$ cat src/rtl/reg_wb_pkg.sv
// Shared types and helpers for the register-file write-back path.
package reg_wb_pkg;

    localparam int XLEN  = 32;
    localparam int REGW  = 5;
    localparam int NREGS = 1 << REGW;

    // One pending register-file write: destination, value, and whether it came from a load.
    typedef struct packed {
        logic [REGW-1:0] rd;
        logic [XLEN-1:0] data;
        logic            is_load;
    } wb_req_t;

    // x0 is hard-wired to zero; writes to it are consumed but never committed.
    function automatic logic is_x0(input logic [REGW-1:0] rd);
        return (rd == '0);
    endfunction

endpackage

$ cat src/rtl/wb_load_fifo.sv
// Small synchronous FIFO that holds load returns until they win the write port.
// Pushes while full and pops while empty are ignored.
module wb_load_fifo
    import reg_wb_pkg::*;
#(
    parameter int DEPTH = 2
) (
    input  logic                    clk,
    input  logic                    rst,
    input  logic                    push,
    input  wb_req_t                 push_req,
    input  logic                    pop,
    output wb_req_t                 head,
    output logic [$clog2(DEPTH):0]  count,
    output logic                    full,
    output logic                    empty
);

    localparam int PTR_W = $clog2(DEPTH);
    localparam int CNT_W = PTR_W + 1;

    wb_req_t          mem [DEPTH];
    logic [PTR_W-1:0] wr_ptr;
    logic [PTR_W-1:0] rd_ptr;
    logic [CNT_W-1:0] cnt;
    logic             do_push;
    logic             do_pop;

    assign full    = (cnt == CNT_W'(DEPTH));
    assign empty   = (cnt == '0);
    assign count   = cnt;
    assign head    = mem[rd_ptr];
    assign do_push = push && !full;
    assign do_pop  = pop && !empty;

    // Pointers and occupancy; DEPTH is a power of two so pointers wrap naturally.
    always_ff @(posedge clk) begin
        if (rst) begin
            wr_ptr <= '0;
            rd_ptr <= '0;
            cnt    <= '0;
        end else begin
            if (do_push) wr_ptr <= wr_ptr + PTR_W'(1);
            if (do_pop)  rd_ptr <= rd_ptr + PTR_W'(1);
            case ({do_push, do_pop})
                2'b10:   cnt <= cnt + CNT_W'(1);
                2'b01:   cnt <= cnt - CNT_W'(1);
                default: cnt <= cnt;
            endcase
        end
    end

    // Entry storage carries data only, so it is left out of reset.
    always_ff @(posedge clk) begin
        if (do_push) mem[wr_ptr] <= push_req;
    end

endmodule

$ cat src/rtl/reg_writeback_arbiter.sv
// Write-port owner for the 32x32 register file: picks one of ALU result or
// buffered load return per cycle, registers it onto A3/WD3/WE3, and tracks
// loads in flight so decode can see RAW hazards on rs1/rs2.
module reg_writeback_arbiter
    import reg_wb_pkg::*;
#(
    parameter int XLEN     = reg_wb_pkg::XLEN,
    parameter int REGW     = reg_wb_pkg::REGW,
    parameter int LQ_DEPTH = 2
) (
    input  logic                        clk,
    input  logic                        rst,
    input  logic                        alu_valid,
    input  logic [REGW-1:0]             alu_rd,
    input  logic [XLEN-1:0]             alu_data,
    output logic                        alu_ready,
    input  logic                        ld_issue,
    input  logic [REGW-1:0]             ld_issue_rd,
    input  logic                        ld_valid,
    input  logic [REGW-1:0]             ld_rd,
    input  logic [XLEN-1:0]             ld_data,
    output logic                        ld_ready,
    input  logic [REGW-1:0]             rs1_addr,
    input  logic [REGW-1:0]             rs2_addr,
    output logic                        rs1_busy,
    output logic                        rs2_busy,
    output logic [REGW-1:0]             rf_a3,
    output logic [XLEN-1:0]             rf_wd3,
    output logic                        rf_we3,
    output logic [$clog2(LQ_DEPTH):0]   lq_count
);

    localparam int NUM_REGS = 1 << REGW;

    wb_req_t             ld_req;
    wb_req_t             head;
    wb_req_t             win;
    logic                full;
    logic                empty;
    logic                pop;
    logic                alu_take;
    logic                win_vld;
    logic                win_wr;

    logic                vld_p1;
    logic                is_load_p1;
    logic [REGW-1:0]     a3_p1;
    logic [XLEN-1:0]     wd3_p1;
    logic [NUM_REGS-1:0] busy;

    assign ld_req = '{rd: ld_rd, data: ld_data, is_load: 1'b1};

    wb_load_fifo #(
        .DEPTH (LQ_DEPTH)
    ) u_lq (
        .clk      (clk),
        .rst      (rst),
        .push     (ld_valid),
        .push_req (ld_req),
        .pop      (pop),
        .head     (head),
        .count    (lq_count),
        .full     (full),
        .empty    (empty)
    );

    // Readiness comes from registered occupancy only; a same-cycle pop never frees a slot early.
    assign ld_ready  = !full;
    assign alu_ready = !full;

    // Arbitration: a full queue drains first, otherwise ALU, otherwise any queued load.
    always_comb begin
        pop      = full || (!alu_valid && !empty);
        alu_take = alu_valid && !full;
        win_vld  = pop || alu_take;
        win      = pop ? head : '{rd: alu_rd, data: alu_data, is_load: 1'b0};
        win_wr   = win_vld && !is_x0(win.rd);
    end

    // ---- stage p1: registered write port ----
    // Winner lands on the register-file port at the edge; x0 winners are consumed silently.
    always_ff @(posedge clk) begin
        if (rst) begin
            vld_p1     <= 1'b0;
            is_load_p1 <= 1'b0;
            a3_p1      <= '0;
            wd3_p1     <= '0;
        end else begin
            vld_p1 <= win_wr;
            if (win_wr) begin
                a3_p1      <= win.rd;
                wd3_p1     <= win.data;
                is_load_p1 <= win.is_load;
            end
        end
    end

    assign rf_we3 = vld_p1;
    assign rf_a3  = a3_p1;
    assign rf_wd3 = wd3_p1;

    // Pending-load scoreboard: cleared when the load's write commits, set on issue; set is last so it wins.
    always_ff @(posedge clk) begin
        if (rst) begin
            busy <= '0;
        end else begin
            if (vld_p1 && is_load_p1) busy[a3_p1] <= 1'b0;
            if (ld_issue && !is_x0(ld_issue_rd)) busy[ld_issue_rd] <= 1'b1;
        end
    end

    // Hazard view for decode; the in-flight write counts as busy because the file commits on the edge.
    always_comb begin
        rs1_busy = !is_x0(rs1_addr) && (busy[rs1_addr] || (vld_p1 && (a3_p1 == rs1_addr)));
        rs2_busy = !is_x0(rs2_addr) && (busy[rs2_addr] || (vld_p1 && (a3_p1 == rs2_addr)));
    end

    a_issue_not_busy: assert property (@(posedge clk) disable iff (rst)
        (ld_issue && !is_x0(ld_issue_rd)) |->
            (!busy[ld_issue_rd] || (vld_p1 && is_load_p1 && (a3_p1 == ld_issue_rd))))
        else $error("load issued to rd %0d while an earlier load to it is pending", ld_issue_rd);

    a_return_pending: assert property (@(posedge clk) disable iff (rst)
        (ld_valid && ld_ready && !is_x0(ld_rd)) |-> busy[ld_rd])
        else $error("load return to rd %0d with no pending load", ld_rd);

endmodule

$ cat config.mk
export PLATFORM = ihp-sg13g2
export DESIGN_NAME = reg_writeback_arbiter
export DESIGN_NICKNAME = d
export VERILOG_FILES = /design/src/rtl/reg_wb_pkg.sv /design/src/rtl/wb_load_fifo.sv /design/src/rtl/reg_writeback_arbiter.sv
export SDC_FILE = /design/constraint.sdc
export NUM_CORES = 1
export LEC_CHECK = 0
export BUFFER_PORTS_ARGS = -buffer_cell sg13g2_buf_2
export CORE_MARGIN = 20
export CORE_UTILIZATION = 30
export CTS_BUF_LIST = sg13g2_buf_4 sg13g2_buf_8
export DETAILED_ROUTE_END_ITERATION = 12
export SYNTH_ARGS = -nofsm -noshare
export SYNTH_HDL_FRONTEND = slang
export SYNTH_SLANG_ARGS = --single-unit
$ cat constraint.sdc
create_clock -name clk -period 2.8 [get_ports clk]
set_clock_uncertainty 0.15 [all_clocks]
set_input_delay 0.56 -clock clk [delete_from_list [all_inputs] [get_ports clk]]
set_output_delay 0.56 -clock clk [all_outputs]
set_load 0.1 [all_outputs]
Yosys cells after proc, flatten, opt, wreduce, memory -nomap -nowiden:

Memories as Yosys holds them, arrays and structs flattened. A register that Yosys moved wholly into a read port is not among the register bits.
Cells that the tools add are included.

* magnitude comparators: 6
* reduce and logical (&&, ||, !) cells: 30
* muxes and demuxes: 17
* equality and inequality tests: 5
* add/subtract/negate cells: 4
* bitwise gates (word level): 3

Operators with widths (count)
* 32-bit 2-to-1 mux: 3
* 38-bit 2-to-1 mux: 1
* 32-bit bitwise AND: 1
* 32-bit inverter: 1
* 32-bit OR: 1
* 5-bit by 6-bit < comparator with 1-bit output (second input constant): 4
* 5-bit zero test: 4
* 1-bit logical AND: 13
* 1-bit binary-select mux with 5-bit select: 2
* 1-bit demux with 5-bit select: 2
* 5-bit == test: 2
* 5-bit by 1-bit >= comparator with 1-bit output (second input constant): 2
* 1-bit 2-to-1 mux: 8
* 1-bit zero test: 7
* 2-bit == test (second input constant): 2
* 1-bit logical OR: 4
* 2-bit one-hot mux with 2 select lines: 1
* 1-bit adder (second input constant): 2
* 2-bit by 1-bit adder with 2-bit output (second input constant): 1
* 2-bit by 1-bit == test with 1-bit output (second input constant): 1
* 2-bit zero test: 1
* 2-bit nonzero test: 1
* 2-bit by 1-bit subtractor with 2-bit output (second input constant): 1

* input port bits: 94
* output and inout bits: 44
* register bits: 75
* bits in writable memories: 74
* word-level logic and storage cells: 74
* memories kept: 1

Memories
* u_lq.mem: depth 2, bits a word 37, rd ports 1, clocked after memory_dff 1, wr ports 1, RTL line wb_load_fifo.sv:22 `wb_req_t mem [DEPTH];`

Depth between registers and ports, before layout:

* depth after elaboration: 10
* depth in mapped cells: 10

Modules after synthesis:

Synthesis repeated with hierarchy kept, for this count alone.

* cell total of the unflattened synthesis: 712
* area total of the unflattened synthesis: 14956.9 um^2

Modules (own cells, without submodules)
* reg_writeback_arbiter: cells an instance 480, area each 8494.0 um^2, times used 1, seq. area each 3478.2 um^2
* wb_load_fifo: cells an instance 232, area each 6462.9 um^2, times used 1, seq. area each 3968.1 um^2

Worst setup path before layout:

No wires, ideal clock.

* path type: input port to output port
* start point: input rs2_addr[0]
* end point: output rs2_busy
* arrival time: 2.200 ns
* required time: 2.090 ns
* stages on the path: 7
* buffers on the path: 1
* slack: -0.110 ns
* cells stage by stage: buf_1 > mux4_1 > nor2b_1 > a21oi_1 > o21ai_1 > nor3_1 > nor3_1

* word-level cells in the longest chain between the ends: 4
* elaborated cells on any way between the ends: 8
* classes of those cells: eq/ne: 1; mux: 2; reduce/logical: 5

RTL lines
* start, declared: RTL line reg_writeback_arbiter.sv:24 `input logic [REGW-1:0] rs2_addr,`
* 1-bit binary-select mux with 5-bit select or 5-bit == test (tied branches): RTL line reg_writeback_arbiter.sv:115 `rs2_busy = !is_x0(rs2_addr) && (busy[rs2_addr] || (vld_p1 && (a3_p1 == rs2_addr)));`
* 1-bit 2-to-1 mux (not written as such) or 1-bit logical AND (tied branches): RTL line reg_writeback_arbiter.sv:115
* 1-bit logical OR: RTL line reg_writeback_arbiter.sv:115
* 1-bit logical AND *: RTL line reg_writeback_arbiter.sv:115
* end, declared: RTL line reg_writeback_arbiter.sv:26 `output logic rs2_busy,`

Every way passes the cells marked *; elsewhere a longest branch is shown, timed or not. The select of a mux whose other input is x is not followed.

Worst setup path in the final report:

* start point: input rs1_addr[0]
* end point: output rs1_busy

* word-level cells in the longest chain between the ends: 4
* elaborated cells on any way between the ends: 8
* classes of those cells: eq/ne: 1; mux: 2; reduce/logical: 5

RTL lines
* start, declared: RTL line reg_writeback_arbiter.sv:23 `input logic [REGW-1:0] rs1_addr,`
* 1-bit binary-select mux with 5-bit select or 5-bit == test (tied branches): RTL line reg_writeback_arbiter.sv:114 `rs1_busy = !is_x0(rs1_addr) && (busy[rs1_addr] || (vld_p1 && (a3_p1 == rs1_addr)));`
* 1-bit 2-to-1 mux (not written as such) or 1-bit logical AND (tied branches): RTL line reg_writeback_arbiter.sv:114
* 1-bit logical OR: RTL line reg_writeback_arbiter.sv:114
* 1-bit logical AND *: RTL line reg_writeback_arbiter.sv:114
* end, declared: RTL line reg_writeback_arbiter.sv:25 `output logic rs1_busy,`

Marks and branches as above.

==> metrics.yaml <==
status:
  status: "complete, but fails checks"
  violations: "fanout limit"
clock_tree:
  clkSinkCount: 150
  ctsLongestPathBuffers: 3
  holdBufCountCts: 0
  clkLatencyLatePin_ns: 0.30
  cts_tree: "done"
  root_buffer: "buf_8"
  htree_levels: 5
  cts_setup_buffers: 0
  cts_resized: 0
  cts.reportedPaths.clkPinSlew_ns: 0.03
  numCtsBuffers: 49
placement:
  port_buffers: 137
  dp_hpwl_mm: 25.4
  gp_congestion: 0.543
cells_and_area:
  multi_input_area_um2: 6130
  regArea_um2: 7350
  layout_common_cells: "150 x dfrbpq_1, 150 x tiehi, 148 x buf_2, 114 x a21oi_1, 85 x mux2_1"
  drive_gt1_share_pct: 18.1
  fillerInstances: 2881
  nNetsFinal: 1210
  area_growth_pct: 25.5
  antenna_cells: 0
floorplanning:
  die_y_um: 257
  pin_count: 138
  n_tap_cell: 0
  start_util_pct: 30.7
  die_w_um: 257
  rows: 56
  coreArea_um2: 45800
  fp.dieArea_um2: 65900
synth:
  synth_ff_type: "dfrbpq_1"
  synthTopCellsByArea: "dfrbpq_1 52%, mux2_1 11%, a21oi_1 7.3%"
  yosysWarnings: 1
  ys_seq_elements: 150
  synth.top_cell.area_share_pct: 52.2
  yosysTopAreaCell: "dfrbpq_1"
  synth_cells: 771
  syn_avg_cell_area_um2: 18.3
  yosysSeqAreaShare_pct: 52.2
  ys_types: 31
  syn-cell-area_um2: 14100
sta:
  relSlewSlack_pct: 73.0
  worstMarginPinSlew_ns: 0.677
  setup_violations: 0
  drv_slew: 0
  hold_viol_final: 0
  setup-tns-final_ns: 0
  rsz0062_at_grt: "false"
  timing.final.crit_share_pct: 87.2
  max_freq_ghz: 0.409
  fin_crit_ns: 2.44
  drv_fanout: 1
min_path:
  hold_class: "flip-flop to flip-flop"
global_routing:
  grt_max_degree: 17
  grt_overflow: 0
  grt_pass1_wl_mm: 47.9
  grt_antenna_before_repair: 0
  grt_pass1_vias: 6701
  track_usage_pct: 6.46
power_and_ir_drop:
  comb_power_share_pct: 15.5
  p_clk_share_pct: 31.0
  leakage_uw: 1.85
  switchingPower_uw: 1430
  fin_total_pwr_uw: 6440
  powerDensity_nw_per_um2: 364
  netSwitchingFraction_pct: 22.2
  p_int_uw: 5010
  seq_power_share_pct: 53.5
  ir_drop_v: 0.00428
detailed_routing:
  drt-total-wl_mm: 32.1
  wl_metal4_um: 462
  drtIter0Drc: 301
  wl_metal2_mm: 16.9
  dr_wl_metal3_mm: 14.7
  ant_nets: 0
  drc_errors: 0
  first_pass_iters: 4
  vias: 6280
  viasPerCell: 5.59
  avgRoutedWirePerCell_um: 28.6
worst_setup_path:
  crit_type: "input port to output pin"
  start_kind: "input port"
  worst_setup_path_end_kind: "output pin"
  critPathArrivalTime_ns: 1.73
  path_max_fanout: 7
  worstPathRequired_ns: 2.09
run:
  maxCapViolations: 0
-- path summary, 6_finish.rpt --
path	to	slack (ns)	start	depth (start not counted)
setup / recovery	rs1_busy	0.36	rs1_addr[0]	8
hold reg to reg	rf_wd3[10]	0.16	rf_wd3[10]	2
setup reg to reg	rf_wd3[14]	0.86	flip-flop	9
hold / removal	rf_wd3[10]	0.16	rf_wd3[10]	2
-- cells in the mapped netlist (8+ instances only) --
master,instances
nor3_1,14
xor2_1,10
buf_2,9
nand2b_1,8
a22oi_1,24
inv_1,8
a21oi_1,114
nand3_1,40
o21ai_1,52
nor2_1,69
mux4_1,16
mux2_1,85
dfrbpq_1,150
nand2_1,47
buf_1,56
nor2b_1,38
-- critical path, cell delays in order --
cell,delay [ns]
buf_2,0.15
buf_1,0.19
mux4_1,0.26
mux2_1,0.12
a22oi_1,0.09
a21o_1,0.12
o21ai_1,0.06
buf_2,0.20
-- layer usage --
metal / GRT usage (%) / share of wire, % / up-vias
Metal2: 15.5 / 53 / 2780
Metal5: 0 / 0 / -
Metal1: - / - / 3408
Metal3: 10.8 / 46 / 92
Metal4: 0 / 1.4 / 0
-- power groups by stage --
stage	clock, uW	combinational, uW	sequential (uW)
6_report	2000	998	3450
3_3_place_gp	0	983	3460
4_1_cts	2020	1000	3450
2_1_floorplan	0	550	3630
5_1_grt	2120	1080	3480
3_5_place_dp	0	998	3470
-- stage by stage --
stage | setup WS, ns | hold slack (ns) | instances | instance area [um2] | util, %
global placement | 0.360 | 0.144 | 1065 | 16500 | 35.9
global route | 0.270 | 0.172 | 1124 | 17700 | 38.6
CTS | 0.356 | 0.159 | 1124 | 17700 | 38.6
detailed placement | 0.361 | 0.151 | 1065 | 16500 | 35.9
floorplan | 0.0219 | 0.114 | 920 | 15200 | -
finish | 0.358 | 0.157 | 1124 | 17700 | 38.6
-- cell families (layout without fill, tap and decap cells) --
| group | count (synthesis) | count (layout) | share of synthesized area (%) |
|---|---|---|---|
| AND/OR/NAND/NOR | 236 | 236 | 14.0 |
| AO/OA/AOI/OAI | 192 | 192 | 12.7 |
| flip-flops | 150 | 150 | 52.2 |
| multiplexers | 101 | 101 | 15.3 |
| buffers and inverters | 77 | 281 | 4.25 |
| XOR/XNOR | 14 | 14 | 1.44 |
| other | 1 | 150 | 0.0515 |
-- sequential cells by signal, summed over array words and instances (netlist names), named ones only --
name,cells
u_lq.mem,74
busy,32
rf_wd3,32
rf_a3,5
u_lq.count,2
is_load_p1,1
rf_we3,1
u_lq.rd_ptr,1
u_lq.wr_ptr,1
-- layout make-up --
class	count	area share [%]
Clock inverter	10	0.308
Tie cell	150	6.16
Inverter	8	0.246
Sequential cell	150	41.6
Clock buffer	49	6.54
Timing Repair Buffer	214	10.5
Multi-Input combinational cell	543	34.7
(Power assumes the default switching activity.)
